**config.mk**
```make
export PLATFORM = ihp-sg13g2
export DESIGN_NAME = div_iter
export DESIGN_NICKNAME = d
export VERILOG_FILES = /design/src/rtl/div_iter.sv
export SDC_FILE = /design/constraint.sdc
export NUM_CORES = 1
export LEC_CHECK = 0
export ABC_AREA = 1
export BUFFER_PORTS_ARGS = -buffer_cell sg13g2_buf_2
export CAP_MARGIN = 30
export CORE_MARGIN = 25
export CORE_UTILIZATION = 45
export DETAILED_ROUTE_END_ITERATION = 8
export RECOVER_POWER = 100
export SETUP_SLACK_MARGIN = 0.3
export SLEW_MARGIN = 20
export SYNTH_ARGS = -nofsm -noshare
export SYNTH_HDL_FRONTEND = slang
export SYNTH_SLANG_ARGS = --single-unit
```
**constraint.sdc**
```tcl
create_clock -name clk -period 4.9 [get_ports clk]
set_input_delay 0.245 -clock clk [delete_from_list [all_inputs] [get_ports clk]]
set_output_delay 0.245 -clock clk [all_outputs]
set_load 0.01 [all_outputs]
```
**src/rtl/div_iter.sv**
```systemverilog
// -----------------------------------------------------------------------------
// div_iter -- iterative radix-2 restoring divider (EX-stage divide responder)
//
// Produces one quotient bit per clock, MSB first, over WIDTH cycles. Signed
// operation divides magnitudes and fixes the result signs on completion
// (truncating division: remainder takes the dividend's sign). Divide-by-zero
// bypasses the iteration and returns {dividend, all-ones}.
//
// Ports
//   clk         rising-edge clock
//   rst         synchronous active-high reset
//   start_i     request, held high by EX while waiting; dropping it cancels
//   annul_i     pipeline flush; aborts any operation (wins over start_i)
//   signed_i    1 = signed divide, 0 = unsigned
//   dividend_i  dividend, sampled in IDLE when a request is accepted
//   divider_i   divisor, sampled together with dividend_i
//   result_o    {remainder, quotient}, registered, changes only on success
//   success_o   one-cycle pulse, result_o valid
//   busy_o      high while iterating
// -----------------------------------------------------------------------------
module div_iter #(
    parameter int WIDTH = 32
) (
    input  logic                 clk,
    input  logic                 rst,
    input  logic                 start_i,
    input  logic                 annul_i,
    input  logic                 signed_i,
    input  logic [WIDTH-1:0]     dividend_i,
    input  logic [WIDTH-1:0]     divider_i,
    output logic [2*WIDTH-1:0]   result_o,
    output logic                 success_o,
    output logic                 busy_o
);

    localparam logic [1:0] ST_IDLE  = 2'd0;
    localparam logic [1:0] ST_CALC  = 2'd1;
    localparam logic [1:0] ST_DZERO = 2'd2;
    localparam logic [1:0] ST_DONE  = 2'd3;

    localparam int              CW        = $clog2(WIDTH + 1);
    localparam logic [CW-1:0]   CNT_LAST  = CW'(WIDTH - 1);
    localparam logic [CW-1:0]   CNT_ONE   = CW'(1);
    localparam logic [CW-1:0]   CNT_ZERO  = CW'(0);
    localparam logic [WIDTH-1:0] W_ZERO   = {WIDTH{1'b0}};
    localparam logic [WIDTH-1:0] W_ONES   = {WIDTH{1'b1}};

    // Two's-complement negate; the most negative value maps onto itself,
    // which is exactly the unsigned magnitude we want for it.
    function automatic logic [WIDTH-1:0] negate(input logic [WIDTH-1:0] v);
        return (~v) + {{(WIDTH-1){1'b0}}, 1'b1};
    endfunction

    // Magnitude of a signed operand.
    function automatic logic [WIDTH-1:0] magnitude(input logic [WIDTH-1:0] v);
        return v[WIDTH-1] ? negate(v) : v;
    endfunction

    logic [1:0]         state_r;
    logic [CW-1:0]      cnt_r;
    logic [WIDTH-1:0]   dvd_r;      // dividend shifting out MSB-first, quotient bits shifting in
    logic [WIDTH-1:0]   dsr_r;      // divisor magnitude
    logic [WIDTH-1:0]   rem_r;      // partial remainder
    logic               sign_q_r;
    logic               sign_r_r;
    logic [2*WIDTH-1:0] result_r;
    logic               success_r;
    logic               busy_r;

    logic [WIDTH-1:0]   partial_s;
    logic [WIDTH:0]     trial_s;
    logic               qbit_s;
    logic [WIDTH-1:0]   rem_next_s;
    logic [WIDTH-1:0]   quot_next_s;
    logic [WIDTH-1:0]   rem_fin_s;
    logic [WIDTH-1:0]   quot_fin_s;
    logic               abort_s;

    // One restoring step plus the sign-corrected final values.
    // The partial remainder can only reach the top bit on the last step, so
    // dropping rem_r's MSB on the shift never loses information.
    always_comb begin
        partial_s   = {rem_r[WIDTH-2:0], dvd_r[WIDTH-1]};
        trial_s     = {1'b0, partial_s} - {1'b0, dsr_r};
        qbit_s      = ~trial_s[WIDTH];
        if (qbit_s) begin
            rem_next_s = trial_s[WIDTH-1:0];
        end else begin
            rem_next_s = partial_s;
        end
        quot_next_s = {dvd_r[WIDTH-2:0], qbit_s};
        if (sign_q_r) begin
            quot_fin_s = negate(quot_next_s);
        end else begin
            quot_fin_s = quot_next_s;
        end
        if (sign_r_r) begin
            rem_fin_s = negate(rem_next_s);
        end else begin
            rem_fin_s = rem_next_s;
        end
        abort_s     = annul_i | ~start_i;
    end

    // Control FSM, operand capture, iteration datapath and output registers.
    always_ff @(posedge clk) begin
        if (rst) begin
            state_r   <= ST_IDLE;
            cnt_r     <= CNT_ZERO;
            dvd_r     <= W_ZERO;
            dsr_r     <= W_ZERO;
            rem_r     <= W_ZERO;
            sign_q_r  <= 1'b0;
            sign_r_r  <= 1'b0;
            result_r  <= {W_ZERO, W_ZERO};
            success_r <= 1'b0;
            busy_r    <= 1'b0;
        end else begin
            success_r <= 1'b0;
            case (state_r)
                ST_IDLE: begin
                    if (start_i && !annul_i) begin
                        cnt_r    <= CNT_ZERO;
                        rem_r    <= W_ZERO;
                        sign_q_r <= signed_i & (dividend_i[WIDTH-1] ^ divider_i[WIDTH-1]);
                        sign_r_r <= signed_i & dividend_i[WIDTH-1];
                        dsr_r    <= signed_i ? magnitude(divider_i) : divider_i;
                        if (divider_i == W_ZERO) begin
                            // Divide-by-zero reports the raw dividend as remainder.
                            dvd_r   <= dividend_i;
                            state_r <= ST_DZERO;
                        end else begin
                            dvd_r   <= signed_i ? magnitude(dividend_i) : dividend_i;
                            busy_r  <= 1'b1;
                            state_r <= ST_CALC;
                        end
                    end else begin
                        state_r <= ST_IDLE;
                    end
                end
                ST_CALC: begin
                    if (abort_s) begin
                        busy_r  <= 1'b0;
                        state_r <= ST_IDLE;
                    end else begin
                        rem_r <= rem_next_s;
                        dvd_r <= quot_next_s;
                        cnt_r <= cnt_r + CNT_ONE;
                        if (cnt_r == CNT_LAST) begin
                            result_r  <= {rem_fin_s, quot_fin_s};
                            success_r <= 1'b1;
                            busy_r    <= 1'b0;
                            state_r   <= ST_DONE;
                        end else begin
                            state_r <= ST_CALC;
                        end
                    end
                end
                ST_DZERO: begin
                    if (abort_s) begin
                        state_r <= ST_IDLE;
                    end else begin
                        result_r  <= {dvd_r, W_ONES};
                        success_r <= 1'b1;
                        state_r   <= ST_DONE;
                    end
                end
                ST_DONE: begin
                    // No handshake wait: a still-high start_i re-issues from IDLE.
                    state_r <= ST_IDLE;
                end
                default: begin
                    busy_r  <= 1'b0;
                    state_r <= ST_IDLE;
                end
            endcase
        end
    end

    assign result_o  = result_r;
    assign success_o = success_r;
    assign busy_o    = busy_r;

endmodule
```
**ihp-sg13g2_excerpts/config.mk**
```make
# Excerpt of ihp-sg13g2/config.mk
# The design's config.mk overrides what is set with ?=.
export DONT_USE_CELLS += \
sg13g2_lgcp_1 \
sg13g2_sighold \
sg13g2_slgcp_1 \
sg13g2_dfrbp_2
export IO_PLACER_V ?= Metal2
export IO_PLACER_H ?= Metal3
export CORE_MARGIN ?= 17.5
export PLACE_DENSITY ?= 0.65
export MIN_ROUTING_LAYER    ?= Metal2
export MAX_ROUTING_LAYER    ?= Metal5
```
**ihp-sg13g2_excerpts/tech.lef**
```lef
# Excerpt of ihp-sg13g2/lef/sg13g2_tech.lef
LAYER Metal1
  TYPE ROUTING ;
  DIRECTION HORIZONTAL ;
  PITCH 0.42 ;
  WIDTH 0.16 ;
END Metal1
LAYER Metal2
  TYPE ROUTING ;
  DIRECTION VERTICAL ;
  PITCH 0.48 ;
  WIDTH 0.20 ;
END Metal2
LAYER Metal3
  TYPE ROUTING ;
  DIRECTION HORIZONTAL ;
  PITCH 0.42 ;
  WIDTH 0.20 ;
END Metal3
LAYER Metal4
  TYPE ROUTING ;
  DIRECTION VERTICAL ;
  PITCH 0.48 ;
  WIDTH 0.20 ;
END Metal4
LAYER Metal5
  TYPE ROUTING ;
  DIRECTION HORIZONTAL ;
  PITCH 0.42 ;
  WIDTH 0.20 ;
END Metal5
# Excerpt of ihp-sg13g2/lef/sg13g2_stdcell.lef
SITE CoreSite
  CLASS CORE ;
  SIZE 0.48 BY 3.78 ;
END CoreSite
```
**ihp-sg13g2_excerpts/setRC.tcl**
```tcl
# Excerpt of ihp-sg13g2/setRC.tcl
# Resistance in kohm and capacitance in pF, per um of wire. Final timing uses extracted values instead.
set_layer_rc -layer Metal2 -resistance 2.53519E-03 -capacitance 1.69121E-04
set_layer_rc -layer Metal3 -resistance 1.54329E-03 -capacitance 1.82832E-04
set_layer_rc -layer Metal4 -resistance 6.31424E-04 -capacitance 1.66454E-04
set_layer_rc -layer Metal5 -resistance 6.84051E-04 -capacitance 8.57431E-05
set_wire_rc -signal -resistance 2.07259E-03 -capacitance 1.73072E-04
set_wire_rc -clock -resistance 2.48603E-03 -capacitance 1.44812E-04
```
**ihp-sg13g2_excerpts/cells.lib**
```liberty
/* Parts of the Liberty data used for synthesis and timing (excerpt, values as in the source).
   Cells: for some kinds of gate, the type with the most total area after synthesis (run 1). It also
   covers part of the worst setup path after layout (run 1). Some of that path's arcs have their
   delay table, in full. Further tables are examples, with their first few index points only.
   Everything else is left out. */
/* ihp-sg13g2/lib/sg13g2_stdcell_typ_1p20V_25C.lib */
library (sg13g2_stdcell_typ_1p20V_25C) {
  delay_model : table_lookup;
  capacitive_load_unit (1,pf);
  leakage_power_unit : "1pW";
  time_unit : "1ns";
  voltage_unit : "1V";
  input_threshold_pct_fall : 50;
  input_threshold_pct_rise : 50;
  nom_temperature : 25;
  nom_voltage : 1.2;
  output_threshold_pct_fall : 50;
  output_threshold_pct_rise : 50;
  slew_lower_threshold_pct_fall : 20;
  slew_lower_threshold_pct_rise : 20;
  slew_upper_threshold_pct_fall : 80;
  slew_upper_threshold_pct_rise : 80;
  operating_conditions (sg13g2_stdcell_typ_1p20V_25C) {
    process : 1;
    temperature : 25;
    voltage : 1.2;
  }
  lu_table_template (TIMING_DELAY_7x7ds1) {
    variable_1 : input_net_transition;
    variable_2 : total_output_net_capacitance;
  }
  power_lut_template (passive_POWER_7x1ds1) {
    variable_1 : input_transition_time;
  }
  cell (sg13g2_a21oi_1) {
    area : 9.072;
    cell_leakage_power : 114.477;
    pin (Y) {
      direction : "output";
      function : "!((A1*A2)+B1)";
    }
    pin (A1) {
      direction : "input";
      capacitance : 0.00301392;
    }
    pin (A2) {
      direction : "input";
      capacitance : 0.00304949;
    }
    pin (B1) {
      direction : "input";
      capacitance : 0.00287829;
    }
  }
  cell (sg13g2_dfrbpq_1) {
    area : 48.9888;
    cell_leakage_power : 510.516;
    pin (Q) {
      direction : "output";
      function : "IQ";
    }
    pin (CLK) {
      direction : "input";
      capacitance : 0.00276968;
      internal_power () {
        rise_power (passive_POWER_7x1ds1) {
          index_1 ("0.0186, 0.0966");
          values ( \
            "0.0110468, 0.0106605" \
          );
        }
      }
    }
    pin (D) {
      direction : "input";
      capacitance : 0.00141962;
    }
    pin (RESET_B) {
      direction : "input";
      capacitance : 0.00508666;
    }
    ff (IQ,IQN) {
      clear : "RESET_B'";
      clocked_on : "CLK";
      next_state : "D";
    }
  }
  cell (sg13g2_nand2_1) {
    area : 7.2576;
    cell_leakage_power : 81.2456;
    pin (Y) {
      direction : "output";
      function : "!(A*B)";
    }
    pin (A) {
      direction : "input";
      capacitance : 0.00288593;
    }
    pin (B) {
      direction : "input";
      capacitance : 0.00297812;
    }
  }
  cell (sg13g2_nand3_1) {
    area : 9.072;
    pin (Y) {
      direction : "output";
      function : "!(A*B*C)";
      timing () {
        related_pin : "A";
        timing_sense : negative_unate;
        timing_type : combinational;
        cell_fall (TIMING_DELAY_7x7ds1) {
          index_1 ("0.0186, 0.0966, 0.174, 0.3294, 0.6408, 1.263, 2.5074");
          index_2 ("0.001, 0.0234, 0.039, 0.0648, 0.108, 0.18, 0.3");
          values ( \
            "0.0439296, 0.180243, 0.273306, 0.426913, 0.684112, 1.11264, 1.82685", \
            "0.0694206, 0.217081, 0.310674, 0.464647, 0.722055, 1.15111, 1.86538", \
            "0.0856332, 0.252329, 0.347774, 0.502035, 0.759518, 1.18809, 1.90242", \
            "0.108146, 0.311207, 0.416124, 0.575859, 0.834069, 1.2623, 1.97746", \
            "0.140848, 0.401689, 0.527262, 0.708536, 0.98259, 1.41476, 2.12781", \
            "0.187646, 0.531913, 0.692326, 0.915855, 1.23504, 1.70455, 2.43509", \
            "0.254861, 0.712685, 0.926169, 1.21319, 1.61689, 2.17871, 2.99382" \
          );
        }
      }
    }
    pin (A) {
      direction : "input";
      capacitance : 0.00287977;
    }
    pin (B) {
      direction : "input";
      capacitance : 0.00300949;
    }
    pin (C) {
      direction : "input";
      capacitance : 0.00297917;
    }
  }
  cell (sg13g2_nor2_2) {
    area : 10.8864;
    pin (Y) {
      direction : "output";
      function : "!(A+B)";
      timing () {
        related_pin : "B";
        timing_sense : negative_unate;
        timing_type : combinational;
        cell_fall (TIMING_DELAY_7x7ds1) {
          index_1 ("0.0186, 0.0966, 0.174, 0.3294, 0.6408, 1.263, 2.5074");
          index_2 ("0.001, 0.0234, 0.039, 0.0648, 0.108, 0.18, 0.3");
          values ( \
            "0.0197571, 0.0476104, 0.0650549, 0.0937577, 0.141823, 0.221673, 0.354802", \
            "0.0386333, 0.0870498, 0.10944, 0.141944, 0.191559, 0.271936, 0.405015", \
            "0.0485818, 0.112864, 0.141504, 0.180362, 0.23623, 0.320312, 0.454285", \
            "0.060578, 0.150354, 0.188545, 0.239802, 0.308881, 0.40617, 0.549165", \
            "0.0757694, 0.202549, 0.257308, 0.327136, 0.420615, 0.5438, 0.714947", \
            "0.0931214, 0.270547, 0.349765, 0.451501, 0.580804, 0.751288, 0.973879", \
            "0.108972, 0.352664, 0.46555, 0.612956, 0.803258, 1.04346, 1.35258" \
          );
        }
      }
    }
    pin (A) {
      direction : "input";
      capacitance : 0.00580332;
    }
    pin (B) {
      direction : "input";
      capacitance : 0.00560432;
    }
  }
  cell (sg13g2_o21ai_1) {
    area : 9.072;
    cell_leakage_power : 126.64;
    pin (Y) {
      direction : "output";
      function : "!((A1+A2)*B1)";
      timing () {
        related_pin : "A2";
        timing_sense : negative_unate;
        timing_type : combinational;
        cell_fall (TIMING_DELAY_7x7ds1) {
          index_1 ("0.0186, 0.0966, 0.174, 0.3294, 0.6408, 1.263, 2.5074");
          index_2 ("0.001, 0.0234, 0.039, 0.0648, 0.108, 0.18, 0.3");
          values ( \
            "0.0393224, 0.133673, 0.19786, 0.304057, 0.481726, 0.777599, 1.27088", \
            "0.0625656, 0.168741, 0.233757, 0.340186, 0.518086, 0.81456, 1.30742", \
            "0.0752713, 0.197652, 0.26575, 0.373535, 0.551716, 0.848064, 1.34173", \
            "0.0903018, 0.244209, 0.320506, 0.435625, 0.617644, 0.914489, 1.40805", \
            "0.105905, 0.314431, 0.408094, 0.540585, 0.739224, 1.04678, 1.54334", \
            "0.119384, 0.412472, 0.536391, 0.703169, 0.938571, 1.28172, 1.80436", \
            "0.127418, 0.532428, 0.707497, 0.935265, 1.23622, 1.65535, 2.25106" \
          );
        }
      }
    }
    pin (A1) {
      direction : "input";
      capacitance : 0.00337155;
    }
    pin (A2) {
      direction : "input";
      capacitance : 0.0033406;
    }
    pin (B1) {
      direction : "input";
      capacitance : 0.00320963;
    }
  }
}
```
## Word-level counts from Yosys, hierarchy flattened

Cells that the tools add are included.
W data, S select, Z words.

- Logic and storage cells: 82
- Register bits after elaboration: 171
- Output and inout bits: 66
- Input port bits: 69

- Equality and inequality tests: 10
- Add/sub/neg operators: 6
- Bitwise operators: 10
- Reductions and logical operators: 10
- Muxes and demuxes: 36

Operator list:

| operator | count |
|---|---|
| $mux W32 | 10 |
| $mux W64 | 3 |
| $add A32 B1 Y32 const B | 4 |
| $not A32 Y32 | 4 |
| $pmux W64 S2 | 1 |
| $pmux W32 S2 | 1 |
| $mux W31 | 2 |
| $pmux W31 S2 | 1 |
| $sub A32 B32 Y33 | 1 |
| $logic_not A32 Y1 | 1 |
| $mux W6 | 2 |
| $pmux W6 S2 | 1 |
| $mux W2 | 5 |
| $ne A2 B2 Y1 const B | 5 |
| $pmux W2 S4 | 1 |
| $reduce_and A4 Y1 | 2 |
| $mux W1 | 7 |
| $add A6 B1 Y6 const B | 1 |
| $eq A6 B5 Y1 const B | 1 |
| $eq A2 B2 Y1 const B | 2 |
| $pmux W1 S2 | 2 |
| $reduce_bool A2 Y1 | 2 |
| $ne A3 B3 Y1 const B | 1 |
| $reduce_and A3 Y1 | 1 |
| 9 further kinds | 11 |

## Logic depth before layout (Yosys ltp)

Gate-level depths: netlist (run 1).

- Word-level depth: 8
- Depth in mapped cells: 49
- Depth with buffers taken out: 49

## Worst setup path before layout (run 1)

No wires, ideal clock.

- Path type: register to register
- Start point: register dsr_r[0]
- End point: register result_r[60] (netlist: result_o[60])
- Stages on the path, launching flop included: 48
- Data required time: 4.773 ns
- Arrival time: 3.299 ns
- Slack: 1.475 ns
- Period minus slack after synthesis: 3.425 ns
- Buffers on the path: 1
- Setup time: 0.127 ns
- Path through: dfrbpq_1 inv_4 nor2_2 o21ai_1 nand2_2 nand2_2 nand3_1 nand2_2 nand3_1 nand2_2 nand3_1 nand2_2 nand2_2 nand2_2 nand2_2 nand2_2 nand2_2 nand2_2 [... 12 more ...] nand2_2 nand2_2 buf_8 nand2_2 nand2_1 nand4_1 nor3_2 nand4_1 nor3_2 nand4_1 nor3_2 nand3_1 nor2b_2 a21oi_1 xnor2_1 nand2_1 nand2_1 a21oi_1

- Word-level cells in the longest chain between the ends: 8

Ends and longest elaborated chain:

| what | RTL line | text |
|---|---|---|
| from (decl) | 62 | `logic [WIDTH-1:0] dsr_r;` |
| from (signal assigned) | 127 | `dsr_r <= signed_i ? magnitude(divider_i) : divider_i;` |
| $sub A32 B32 Y33 (*) | 84 | `trial_s = {1'b0, partial_s} - {1'b0, dsr_r};` |
| $mux W32 (*) | 86 | `if (qbit_s) begin` |
| $not A32 Y32 | 51 | `return (~v) + {{(WIDTH-1){1'b0}}, 1'b1};` |
| $add A32 B1 Y32 | 51 |  |
| $mux W32 (*) | 97 | `if (sign_r_r) begin` |
| $mux W64 (*) | 149 | `if (cnt_r == CNT_LAST) begin` |
| $mux W64 (*) | 142 | `if (abort_s) begin` |
| $pmux W64 S2 (*) | 120 | `case (state_r)` |
| to (signal assigned) | 115 | `result_r <= {W_ZERO, W_ZERO};` |
| to (signal assigned) | 150 | `result_r <= {rem_fin_s, quot_fin_s};` |
| to (signal assigned) | 163 | `result_r <= {dvd_r, W_ONES};` |
| to (decl) | 66 | `logic [2*WIDTH-1:0] result_r;` |

Every way passes the cells marked *; elsewhere a longest branch is shown, timed or not. The select of a mux whose other input is x is not followed.
A chain may end at the register's enable or synchronous reset.

## Worst setup path in the final report (run 1)

- Start point: register dsr_r[0]
- End point: register result_r[55] (netlist: result_o[55])

Same word-level chain as after synthesis.

## Cells and area after synthesis (run 1), for the excerpt's cell types

Instances and area:

| library cell | count | total area (um^2) |
|---|---|---|
| dfrbpq_1 | 171 | 8,377.1 |
| nand2_1 | 322 | 2,336.9 |
| a21oi_1 | 210 | 1,905.1 |
| o21ai_1 | 144 | 1,306.4 |
| nand3_1 | 65 | 589.7 |
| nor2_2 | 9 | 98.0 |
| types not in the excerpt (29) | 733 | 6,629.6 |
| total | 1,654 | 21,242.7 |

## Slew, load and delay along the final worst setup path (run 1)

Loads are pin plus wire capacitance. Wire resistance can move a delay away from a plain table lookup.

- Path type: register to register
- Launch clock arrival: 0.3707 ns

Arc by arc:

| library cell | arc | edge in and out | input wire delay (ns) | input transition (ns) | fanout | load (pF) | cell delay (ns) | output arrival (ns) |
|---|---|---|---|---|---|---|---|---|
| dfrbpq_1 | CLK -> Q | rise -> fall | 0.0000 | 0.0273 | 4 | 0.0241 | 0.2148 | 0.5855 |
| inv_4 | A -> Y | fall -> rise | 0.0002 | 0.0798 | 2 | 0.0113 | 0.0379 | 0.6237 |
| nor2_2 | B -> Y | rise -> fall | 0.0000 | 0.0294 | 2 | 0.0112 | 0.0363 | 0.6600 |
| o21ai_1 | A2 -> Y | fall -> rise | 0.0001 | 0.0389 | 2 | 0.0078 | 0.1146 | 0.7747 |
| nand2_1 | A -> Y | rise -> fall | 0.0001 | 0.1107 | 2 | 0.0077 | 0.0900 | 0.8648 |
| nand2_1 | A -> Y | fall -> rise | 0.0001 | 0.0680 | 2 | 0.0084 | 0.0617 | 0.9266 |
| nand3_1 | A -> Y | rise -> fall | 0.0001 | 0.0511 | 2 | 0.0102 | 0.1124 | 1.0391 |
| nand2_2 | A -> Y | fall -> rise | 0.0001 | 0.1101 | 2 | 0.0076 | 0.0542 | 1.0934 |
| nand3_1 | A -> Y | rise -> fall | 0.0000 | 0.0420 | 2 | 0.0122 | 0.1213 | 1.2147 |
| nand2_2 | A -> Y | fall -> rise | 0.0001 | 0.1269 | 2 | 0.0075 | 0.0567 | 1.2715 |
| nand3_1 | A -> Y | rise -> fall | 0.0001 | 0.0445 | 1 | 0.0041 | 0.0718 | 1.3434 |
| nand2_1 | A -> Y | fall -> rise | 0.0000 | 0.0611 | 2 | 0.0093 | 0.0621 | 1.4056 |
| [... 25 more ...] | n/a | n/a | n/a | n/a | n/a | n/a | n/a | n/a |
| inv_2 | A -> Y | rise -> fall | 0.0001 | 0.1240 | 4 | 0.0185 | 0.0724 | 3.0912 |
| nor3_2 | B -> Y | fall -> rise | 0.0001 | 0.0521 | 2 | 0.0080 | 0.1066 | 3.1978 |
| nand4_1 | A -> Y | rise -> fall | 0.0001 | 0.1081 | 2 | 0.0114 | 0.1739 | 3.3718 |
| nor3_2 | A -> Y | fall -> rise | 0.0002 | 0.1650 | 3 | 0.0146 | 0.1713 | 3.5432 |
| nand4_1 | D -> Y | rise -> fall | 0.0003 | 0.1322 | 2 | 0.0104 | 0.1943 | 3.7378 |
| nor3_2 | B -> Y | fall -> rise | 0.0001 | 0.1511 | 2 | 0.0215 | 0.1967 | 3.9346 |
| nand3_1 | B -> Y | rise -> fall | 0.0005 | 0.1723 | 2 | 0.0100 | 0.1592 | 4.0943 |
| buf_1 | A -> X | fall -> fall | 0.0001 | 0.1170 | 1 | 0.0048 | 0.1003 | 4.1948 |
| o21ai_1 | A2 -> Y | fall -> rise | 0.0000 | 0.0277 | 1 | 0.0062 | 0.0986 | 4.2934 |
| xnor2_1 | B -> Y | rise -> rise | 0.0001 | 0.0972 | 1 | 0.0057 | 0.1149 | 4.4083 |
| o21ai_1 | A2 -> Y | rise -> fall | 0.0001 | 0.0859 | 1 | 0.0041 | 0.0738 | 4.4822 |
| a21oi_1 | A1 -> Y | fall -> rise | 0.0000 | 0.0588 | 1 | 0.0022 | 0.0676 | 4.5498 |

- Arrival time: 4.5498 ns
- Data required time: 5.1422 ns
- Slack: 0.5924 ns

==> results.sh, run 1 <==
export IMPL_status="complete, but fails checks"
export IMPL_failed_checks="max-fanout violations"
export IMPL_clock_fmax_mhz=232
export IMPL_end_kind="flop"
export IMPL_clk_latency_ns=0.38
export IMPL_grt_ovfl_total=0
export IMPL_areaGrowthSynthToFinish_pct=19.0
export IMPL_skew_ns=0.0109
export IMPL_rsz0062_at_grt="no"
export IMPL_yosysWarnings=1
export IMPL_final_setup_tns_ns=0
export IMPL_peakVddDrop_v=0.00424
export IMPL_yosysTopAreaCell="dfrbpq_1"
export IMPL_hold_viol_final=0
export IMPL_clk_pin_slew_worst_paths_ns=0.03
export IMPL_synth_compound_area_frac=0.190
export IMPL_synth_cell_types=35
export IMPL_num_vias=11616
export IMPL_hp_start="rst"
export IMPL_clockBufferDepth=3
export IMPL_synth_xor_area_share=0.0704
export IMPL_min_period_ns=4.31
export IMPL_crit_arrival_ns=4.55
export IMPL_crit_path_frequent_cell="nand2_2"
export IMPL_grt_pass1_wl_mm=77.1
export IMPL_r2r_end="result_o[55]"
export IMPL_worst_slew_pin_slew_ns=0.339
export IMPL_hold_buffers=0
export IMPL_clock_sinks=171
export IMPL_p_per_area_mw_per_mm2=152
export IMPL_grt_start_max_net_pins=17
export IMPL_worstSetupPathType="reg2reg"
export IMPL_initial_core_util=0.455
export IMPL_place_congestion=0.513
export IMPL_die_area_mm2=0.0714
export IMPL_startpoint_type="flop"
export IMPL_hold_class="in2reg"
export IMPL_dpl_hpwl_mm=40.2
export IMPL_reg2reg_slack_ns=0.59
export IMPL_whs_endpoint="result_o[50]"
export IMPL_grt_usage=0.0902
export IMPL_synthCells=1654
export IMPL_tap_cells=0
export IMPL_fin_crit_sh=0.879
export IMPL_synth_area_per_cell_um2=12.8
export IMPL_vias_per_cell=5.65
export IMPL_synth_simple_gate_area_share=0.265
export IMPL_die_h_um=267
export IMPL_finalSetupViolCount=0
export IMPL_ys_ff_latch=171
export IMPL_ys_seq_area_frac=0.394
export IMPL_finalMaxSlewViolations=0
export IMPL_dr_pass1_iters=5
export IMPL_nNetsFinal=2115
export IMPL_postLayoutCoreUtil=0.542
export IMPL_r2r_start="dsr_r[0]"
export IMPL_crit_required_ns=5.14
export IMPL_fp_row_count=57
export IMPL_wl_metal2_mm=26.8
export IMPL_maxSlewHeadroom=0.865
export IMPL_clockRootBuffer="buf_8"
export IMPL_io_pins=135
export IMPL_drive_above_1_share=0.0847
export IMPL_cts_made_buffers=49
export IMPL_stdcell_area_mm2=0.0253
export IMPL_drt_iter0_drc=706
export IMPL_port_buffers=134
export IMPL_drv_fanout=1
export IMPL_synth_top_area_share=0.394
export IMPL_wl_metal4_mm=1.52
export IMPL_cts_tree="built"
export IMPL_startpoint="dsr_r[0]"
export IMPL_htree_levels=5
export IMPL_p_leak_nw=1430
export IMPL_cap_viol_max_count=0
export IMPL_drc=0
export IMPL_metal3_length_mm=21.0
export IMPL_netlist_area_mm2=0.0212
export IMPL_slowest_delay_ns=0.21
export IMPL_path_max_fanout=8
export IMPL_totalWireLength_mm=49.4
export IMPL_core_mm2=0.0466
export IMPL_netlist_top_cells_area="dfrbpq_1, nand2_1, a21oi_1"
export IMPL_holdPathStages=2
export IMPL_reg2regPathDepth=48
export IMPL_grt_pass1_vias=11630
export IMPL_synth_comb_area_leader="simple AND/OR/NAND/NOR gates"
export IMPL_muxShareOfSynthArea=0
export IMPL_synthFlopType="dfrbpq_1"
export IMPL_antenna_left=0
export IMPL_routedWlPerCell_um=24.0
export IMPL_crit_slowest_cell="dfrbpq_1"
export IMPL_dpl_cell_area_mm2=0.0238
export IMPL_die_w_um=267
export IMPL_antenna_found_initial=0
export IMPL_diodes=0
==> metal layers <==
metal / track usage / share of wire / vias to the layer above
Metal4: 0.000417 / 0.031 / 0
Metal5: 0 / 0 / -
Metal3: 0.140 / 0.43 / 219
Metal1: - / - / 6146
Metal2: 0.230 / 0.54 / 5251
==> flip-flops by register name, indices dropped and copies added (netlist names) <==
| register | cells |
|---|---|
| dsr_r | 32 |
| sign_r_r | 1 |
| sign_q_r | 1 |
| result_o | 64 |
| state_r | 2 |
| dvd_r | 32 |
| rem_r | 31 |
| cnt_r | 6 |
| success_o | 1 |
| busy_o | 1 |
==> how the worst max path moves through the flow <==
stage / to / slack, ns / cells past startpoint
after floorplan: result_o[60] / 1.47 / 47
after global placement: result_o[62] / 0.67 / 49
after detailed placement: result_o[58] / 0.55 / 50
after CTS: result_o[58] / 0.53 / 50
after global routing: result_o[58] / 0.17 / 50
final: result_o[55] / 0.59 / 48
==> where the power goes <==
group	switching [mW]	total (mW)	internal, mW
logic	0.273	0.431	0.159
clock network	0.483	1.46	0.976
registers	0.0194	1.95	1.93
==> Yosys cell counts, types with 3 or more instances <==
| library cell | n |
|---|---|
| nand2_2 | 34 |
| and2_1 | 10 |
| xor2_1 | 16 |
| xnor2_1 | 87 |
| nand3_1 | 65 |
| inv_1 | 174 |
| nand3b_1 | 7 |
| dfrbpq_1 | 171 |
| buf_1 | 73 |
| nor2b_1 | 22 |
| nand4_1 | 10 |
| buf_4 | 8 |
| nor2_1 | 151 |
| nand2_1 | 322 |
| a21oi_2 | 7 |
| or3_1 | 3 |
| a22oi_1 | 55 |
| nand2b_1 | 32 |
| a21oi_1 | 210 |
| nor3_2 | 9 |
| nor2_2 | 9 |
| buf_2 | 4 |
| a21o_1 | 8 |
| nor3_1 | 10 |
| o21ai_1 | 144 |
==> layout by cell type (no fill, tap or decap), types with 2 or more instances in the layout <==
| cell type | count |
|---|---|
| nand2b_1 | 32 |
| nor2_1 | 155 |
| a22oi_1 | 55 |
| nand3_1 | 65 |
| inv_1 | 183 |
| buf_1 | 186 |
| nor2_2 | 5 |
| buf_8 | 33 |
| nor4_2 | 2 |
| nor3_1 | 12 |
| buf_4 | 3 |
| nand2_1 | 330 |
| inv_2 | 4 |
| a21oi_2 | 6 |
| nor2b_1 | 22 |
| nand3b_1 | 7 |
| tiehi | 171 |
| a21oi_1 | 211 |
| a21o_1 | 8 |
| nor3_2 | 7 |
| and2_1 | 10 |
| or3_1 | 3 |
| xnor2_1 | 87 |
| buf_2 | 69 |
| o21ai_1 | 144 |
| buf_16 | 16 |
| nand2_2 | 26 |
| xor2_1 | 16 |
| nand4_1 | 10 |
| dfrbpq_1 | 171 |
==> critical path, delay by kind of cell (launching register included) <==
kind | cells | cell delay [ns]
buffers and inverters | 6 | 0.57
DFF | 1 | 0.21
AOI/OAI and AO/OA | 5 | 0.47
xor gates and xnor gates | 1 | 0.11
and+or+nand+nor | 36 | 2.82
==> per-stage QoR <==
step	power [mW]	setup WS, ns	cells	hold WS [ns]
2_1_floorplan	2.26	1.47	1824	0.266
3_3_place_gp	2.37	0.666	1985	0.281
3_5_place_dp	2.38	0.548	1985	0.281
4_1_cts	3.84	0.533	2045	0.0618
5_1_grt	3.97	0.174	2055	0.0681
6_report	3.84	0.592	2055	0.0851
==> layout make-up <==
type                            instances  area, um2
Fill cell                            2800      21400
Multi-Input combinational cell       1218      11100
Sequential cell                       171       8380
Timing Repair Buffer                  258       2020
Clock buffer                           49       1500
Tie cell                              171       1240
Inverter                              177        976
Clock inverter                         11       59.9
==> cell families (layout without fill, tap and decap cells) <==
family                    count (synthesis)  after routing
DFF                                     171            171
buffers and inverters                   264            495
and+or+nand+nor                         690            690
xor gates and xnor gates                103            103
other                                     1            171
AOI/OAI and AO/OA                       425            425
==> timing repair <==
action | CTS | global route
setup endpoints to repair | 0 | 10
setup buffers | 0 | 10
resized for setup | 0 | 6
Note: power is estimated with default switching activity, not from simulation.
==> run 2: changes to the inputs <==
--- a/config.mk
+++ b/config.mk
@@ -11,6 +11,7 @@
 export CORE_MARGIN = 25
 export CORE_UTILIZATION = 45
 export DETAILED_ROUTE_END_ITERATION = 8
+export GPL_TIMING_DRIVEN = 0
 export RECOVER_POWER = 100
 export SETUP_SLACK_MARGIN = 0.3
 export SLEW_MARGIN = 20
==> run 2 against run 1 <==
Compared with the run above:
- the flow finishes with violations (max-fanout violations, negative setup slack)
- register-to-register slack worse by 0.87 ns
- non-clock buffer count up 107
- sequential power about the same
- highest routed layer is now Metal5
==> results.sh, run 2 (same netlist as run 1, synthesis figures left out) <==
export IMPL_grt_ovfl_total=0
export IMPL_routedWlPerCell_um=26.8
export IMPL_crit_path_frequent_cell="buf_1"
export IMPL_slowest_delay_ns=0.23
export IMPL_diodes=0
export IMPL_status="complete, but fails checks"
export IMPL_areaGrowthSynthToFinish_pct=23.8
export IMPL_crit_arrival_ns=5.42
export IMPL_drc=0
export IMPL_fp_row_count=57
export IMPL_tap_cells=0
export IMPL_vias_per_cell=5.69
export IMPL_rsz0062_at_grt="yes"
export IMPL_hold_viol_final=0
export IMPL_die_h_um=267
export IMPL_seq_power_share=0.496
export IMPL_drv_fanout=1
export IMPL_path_max_fanout=3
export IMPL_drt_iter0_drc=694
export IMPL_grt_busiest_layer="Metal2"
export IMPL_p_comb_frac=0.130
export IMPL_worst_slew_pin_slew_ns=0.346
export IMPL_core_mm2=0.0466
export IMPL_dp_cells=2035
export IMPL_totalWireLength_mm=57.9
export IMPL_num_vias=12312
export IMPL_clk_pin_slew_worst_paths_ns=0.03
export IMPL_final_common_cell="nand2_1"
export IMPL_failed_checks="max-fanout violations, negative setup slack"
export IMPL_place_congestion=0.507
export IMPL_die_area_mm2=0.0714
export IMPL_hold_buffers=0
export IMPL_io_pins=135
export IMPL_postLayoutCoreUtil=0.564
export IMPL_peakVddDrop_v=0.00750
export IMPL_nNetsFinal=2222
export IMPL_cts_made_buffers=49
export IMPL_dpl_hpwl_mm=47.0
export IMPL_p_sw_frac=0.211
export IMPL_maxSlewHeadroom=0.862
export IMPL_grt_pass1_wl_mm=86.7
export IMPL_dr_pass1_iters=5
export IMPL_worstSetupPathType="reg2reg"
export IMPL_cap_viol_max_count=0
export IMPL_die_w_um=267
export IMPL_gr_usage_metal4=0.00369
export IMPL_initial_core_util=0.455
export IMPL_end_kind="flop"
export IMPL_grt_start_max_net_pins=17
export IMPL_fin_crit_sh=1.06
export IMPL_layout_setup_ws_ns=-0.276
export IMPL_clk_latency_ns=0.37
export IMPL_pwr_share_clk=0.374
export IMPL_grt_pass1_vias=12101
export IMPL_crit_slowest_cell="nand4_1"
export IMPL_finalSetupViolCount=14
export IMPL_final_setup_tns_ns=-1.87
export IMPL_p_switching_mw=0.830
export IMPL_clock_fmax_mhz=193
export IMPL_antenna_left=0
export IMPL_use_metal2=0.249
export IMPL_startpoint_type="flop"
export IMPL_cts_tree="built"
export IMPL_p_int_mw=3.10
export IMPL_skew_ns=0.00597
export IMPL_clockBufferDepth=3
export IMPL_htree_levels=5
export IMPL_largest_reg_flops=64
export IMPL_p_leak_nw=1370
export IMPL_grt_usage=0.105
export IMPL_layout_common_cells="nand2_1, buf_1, a21oi_1, inv_1, tiehi"
export IMPL_p_per_area_mw_per_mm2=150
export IMPL_finalMaxSlewViolations=0
export IMPL_metal3_usage=0.174
export IMPL_min_period_ns=5.18
export IMPL_crit_required_ns=5.14
export IMPL_drive_above_1_share=0.106
export IMPL_clock_sinks=171
export IMPL_clockRootBuffer="buf_8"
export IMPL_stdcell_count=2162
export IMPL_timing_hold_ws_ns=0.0840
export IMPL_port_buffers=133
export IMPL_hold_class="in2reg"
export IMPL_antenna_found_initial=0
## run 2: stage by stage
stage | worst slack [ns] | instance area (um2) | power, mW
2_1_floorplan | 1.47 | 22500 | 2.26
3_3_place_gp | 0.651 | 23700 | 2.38
3_5_place_dp | -0.105 | 24300 | 2.41
4_1_cts | 0.300 | 26200 | 3.90
5_1_grt | -0.570 | 26300 | 4.06
6_report | -0.276 | 26300 | 3.93
## run 2: cell type report
cell class	instances	area, um2
Buffer	87	729
Clock buffer	49	1500
Clock inverter	11	59.9
Fill cell	2787	20400
Inverter	177	971
Multi-Input combinational cell	1218	11200
Sequential cell	171	8380
Tie cell	171	1240
Timing Repair Buffer	278	2180
## run 2: what timing repair did
item | in CTS | in global routing
setup buffers | 46 | 21
pin swaps | 9 | 34
hold endpoints to repair | 0 | 0
gates resized for setup | 15 | 25
endpoints found under the setup margin | 16 | 25
## run 2: final timing paths
check                 endpoint  depth (start not counted)          start  slack [ns]
setup / recovery  result_o[47]                         60       dsr_r[0]       -0.28
hold / removal       dsr_r[13]                          3  divider_i[13]        0.08
setup reg to reg  result_o[47]                         60       dsr_r[0]       -0.28
hold reg to reg       cnt_r[4]                          2       cnt_r[4]        0.29
## run 2: worst max-delay path, delay by kind of cell, from the launching register on
family,cells,cell delay [ns]
buf+inv,45,3.16
simple gates,10,1.17
compound gates,4,0.40
flops,1,0.20
xor+xnor,1,0.12
## run 2: per-layer routing
layer | wire length [um] | part of all wire | vias up
Metal5 | 126 | 0.0022 | -
Metal4 | 2710 | 0.047 | 15
Metal3 | 26400 | 0.46 | 382
Metal2 | 28600 | 0.49 | 5555
Metal1 | - | - | 6360
## run 2: power groups by stage
stage	clock network, mW	registers (mW)	logic (mW)
2_1_floorplan	0	1.96	0.302
3_3_place_gp	0	1.97	0.417
3_5_place_dp	0	1.97	0.439
4_1_cts	1.48	1.95	0.472
5_1_grt	1.54	1.95	0.566
6_report	1.47	1.95	0.513
==> run 3: changes to the inputs <==
--- a/config.mk
+++ b/config.mk
@@ -6,11 +6,11 @@
 export NUM_CORES = 1
 export LEC_CHECK = 0
 export ABC_AREA = 1
-export BUFFER_PORTS_ARGS = -buffer_cell sg13g2_buf_2
 export CAP_MARGIN = 30
 export CORE_MARGIN = 25
 export CORE_UTILIZATION = 45
 export DETAILED_ROUTE_END_ITERATION = 8
+export DONT_BUFFER_PORTS = 1
 export GPL_TIMING_DRIVEN = 0
 export RECOVER_POWER = 100
 export SETUP_SLACK_MARGIN = 0.3
@@ -18,3 +18,4 @@
 export SYNTH_ARGS = -nofsm -noshare
 export SYNTH_HDL_FRONTEND = slang
 export SYNTH_SLANG_ARGS = --single-unit
+export TNS_END_PERCENT = 1
==> run 3 against run 2 <==
Compared with the run above:
- the flow finishes with violations (max-fanout violations)
- fmax is 17% higher
- utilization is 3.1 points lower
- via count is 4.1% lower
- largest power group unchanged
- critical path type unchanged
- cell area is 5.4% lower
- power is 1.7% lower
- sequential share of layout area is 1.8 points higher
- combinational power is 13% lower
==> results.sh, run 3 (same netlist as run 1, synthesis figures left out) <==
export IMPL_drv_fanout=1
export IMPL_crit_path_frequent_cell="nand2_2"
export IMPL_port_buffers=0
export IMPL_peakVddDrop_v=0.00761
export IMPL_drive_above_1_share=0.0695
export IMPL_layout_common_cells="nand2_1, a21oi_1, inv_1, tiehi, dfrbpq_1"
export IMPL_clock_fmax_mhz=226
export IMPL_cap_viol_max_count=0
export IMPL_grt_ovfl_total=0
export IMPL_crit_buf_inv=8
export IMPL_crit_arrival_ns=4.66
export IMPL_finalSetupViolCount=0
export IMPL_metal3_length_mm=26.4
export IMPL_io_pins=135
export IMPL_path_delay_family="simple AND/OR/NAND/NOR gates"
export IMPL_wl_metal4_mm=3.03
export IMPL_core_mm2=0.0466
export IMPL_clk_latency_ns=0.38
export IMPL_reg2regPathDepth=49
export IMPL_multi_input_area_mm2=0.0111
export IMPL_cts_tree="built"
export IMPL_p_int_mw=3.07
export IMPL_layout_setup_ws_ns=0.481
export IMPL_startpoint_type="flop"
export IMPL_final_setup_tns_ns=0
export IMPL_p_comb_frac=0.116
export IMPL_die_w_um=267
export IMPL_grt_pass1_vias=11497
export IMPL_regArea_mm2=0.00838
export IMPL_maxSlewHeadroom=0.859
export IMPL_antenna_found_initial=0
export IMPL_die_area_mm2=0.0714
export IMPL_tap_cells=0
export IMPL_nNetsFinal=2046
export IMPL_failed_checks="max-fanout violations"
export IMPL_hold_viol_final=0
export IMPL_skew_ns=0.0148
export IMPL_drc=0
export IMPL_antenna_left=0
export IMPL_worstSetupPathType="reg2reg"
export IMPL_slowest_delay_ns=0.21
export IMPL_drt_iter0_drc=733
export IMPL_clock_sinks=171
export IMPL_seq_power_share=0.504
export IMPL_crit_required_ns=5.14
export IMPL_num_vias=11807
export IMPL_largest_reg_flops=64
export IMPL_reg2reg_slack_ns=0.48
export IMPL_dr_pass1_iters=5
export IMPL_stdcell_area_mm2=0.0249
export IMPL_wl_metal2_mm=27.3
export IMPL_top_layer_used="Metal5"
export IMPL_worst_slew_pin_slew_ns=0.353
export IMPL_end_kind="flop"
export IMPL_whs_endpoint="sign_r_r"
export IMPL_p_sw_frac=0.207
export IMPL_place_ws_ns=-0.0901
export IMPL_totalWireLength_mm=56.8
export IMPL_path_max_fanout=8
export IMPL_rsz0062_at_grt="yes"
export IMPL_fin_crit_sh=0.902
export IMPL_initial_core_util=0.455
export IMPL_clockBufferDepth=3
export IMPL_holdPathStages=2
export IMPL_p_per_area_mw_per_mm2=156
export IMPL_pwr_share_clk=0.380
export IMPL_hold_class="in2reg"
export IMPL_grt_usage=0.102
export IMPL_r2r_start="dsr_r[0]"
export IMPL_clockRootBuffer="buf_8"
export IMPL_diodes=0
export IMPL_dpl_cell_area_mm2=0.0230
export IMPL_crit_slowest_cell="dfrbpq_2"
export IMPL_cts_made_buffers=49
export IMPL_hp_start="signed_i"
export IMPL_vias_per_cell=5.95
export IMPL_final_common_cell="nand2_1"
export IMPL_p_switching_mw=0.800
export IMPL_p_leak_nw=1460
export IMPL_areaGrowthSynthToFinish_pct=17.0
export IMPL_fp_row_count=57
export IMPL_fillers=2766
export IMPL_finalMaxSlewViolations=0
export IMPL_htree_levels=5
export IMPL_power_mw=3.87
export IMPL_dpl_hpwl_mm=46.6
export IMPL_routedWlPerCell_um=28.6
export IMPL_min_period_ns=4.42
export IMPL_r2r_end="result_o[55]"
export IMPL_grt_start_max_net_pins=17
export IMPL_postLayoutCoreUtil=0.533
export IMPL_clk_pin_slew_worst_paths_ns=0.03
export IMPL_die_h_um=267
export IMPL_grt_pass1_wl_mm=83.9
export IMPL_status="complete, but fails checks"
export IMPL_place_congestion=0.504
-- run 3: through the flow --
stage | hold WS (ns) | std cells
2_1_floorplan | 0.266 | 1824
4_1_cts | 0.00134 | 1969
3_5_place_dp | 0.287 | 1902
6_report | 0.0178 | 1986
5_1_grt | 0.00314 | 1986
3_3_place_gp | 0.280 | 1824
-- run 3: layout make-up --
cell class,instances,area share
plain buffers,87,0.0287
clock buffers,49,0.0605
clock inverters,11,0.00241
inverters,177,0.0394
multi-input cells,1218,0.448
flip-flops and latches,171,0.337
tie cells,171,0.0499
repair buffers,102,0.0337
-- run 3: what timing repair did --
item,CTS,global route
gates cloned,0,0
endpoints found under the setup margin,16,20
hold buffers,3,3
endpoints found under the hold margin,3,3
setup buffers,4,14
pin swaps,2,9
resized for setup,5,24
-- run 3: worst max-delay path by stage --
stage / start / endpoint / slack [ns] / depth (start not counted)
4_1_cts: dsr_r[0] / result_o[62] / 0.27 / 51
3_3_place_gp: dsr_r[0] / result_o[56] / 0.71 / 46
5_1_grt: dsr_r[0] / result_o[61] / 0.11 / 53
2_1_floorplan: dsr_r[0] / result_o[60] / 1.47 / 47
6_report: dsr_r[0] / result_o[55] / 0.48 / 49
3_5_place_dp: dsr_r[0] / result_o[59] / -0.09 / 49
-- run 3: per-layer routing --
layer	vias to the layer above	GRT usage
Metal1	6022	-
Metal2	5365	0.237
Metal4	9	0.00548
Metal5	-	0
Metal3	411	0.174
-- run 3: power groups by stage --
stage               clock (mW)  combinational [mW]  sequential, mW
floorplan                    0               0.302            1.96
global placement             0               0.389            1.97
detailed placement           0               0.410            1.97
CTS                       1.47               0.421            1.95
global route              1.53               0.496            1.95
finish                    1.47               0.447            1.95
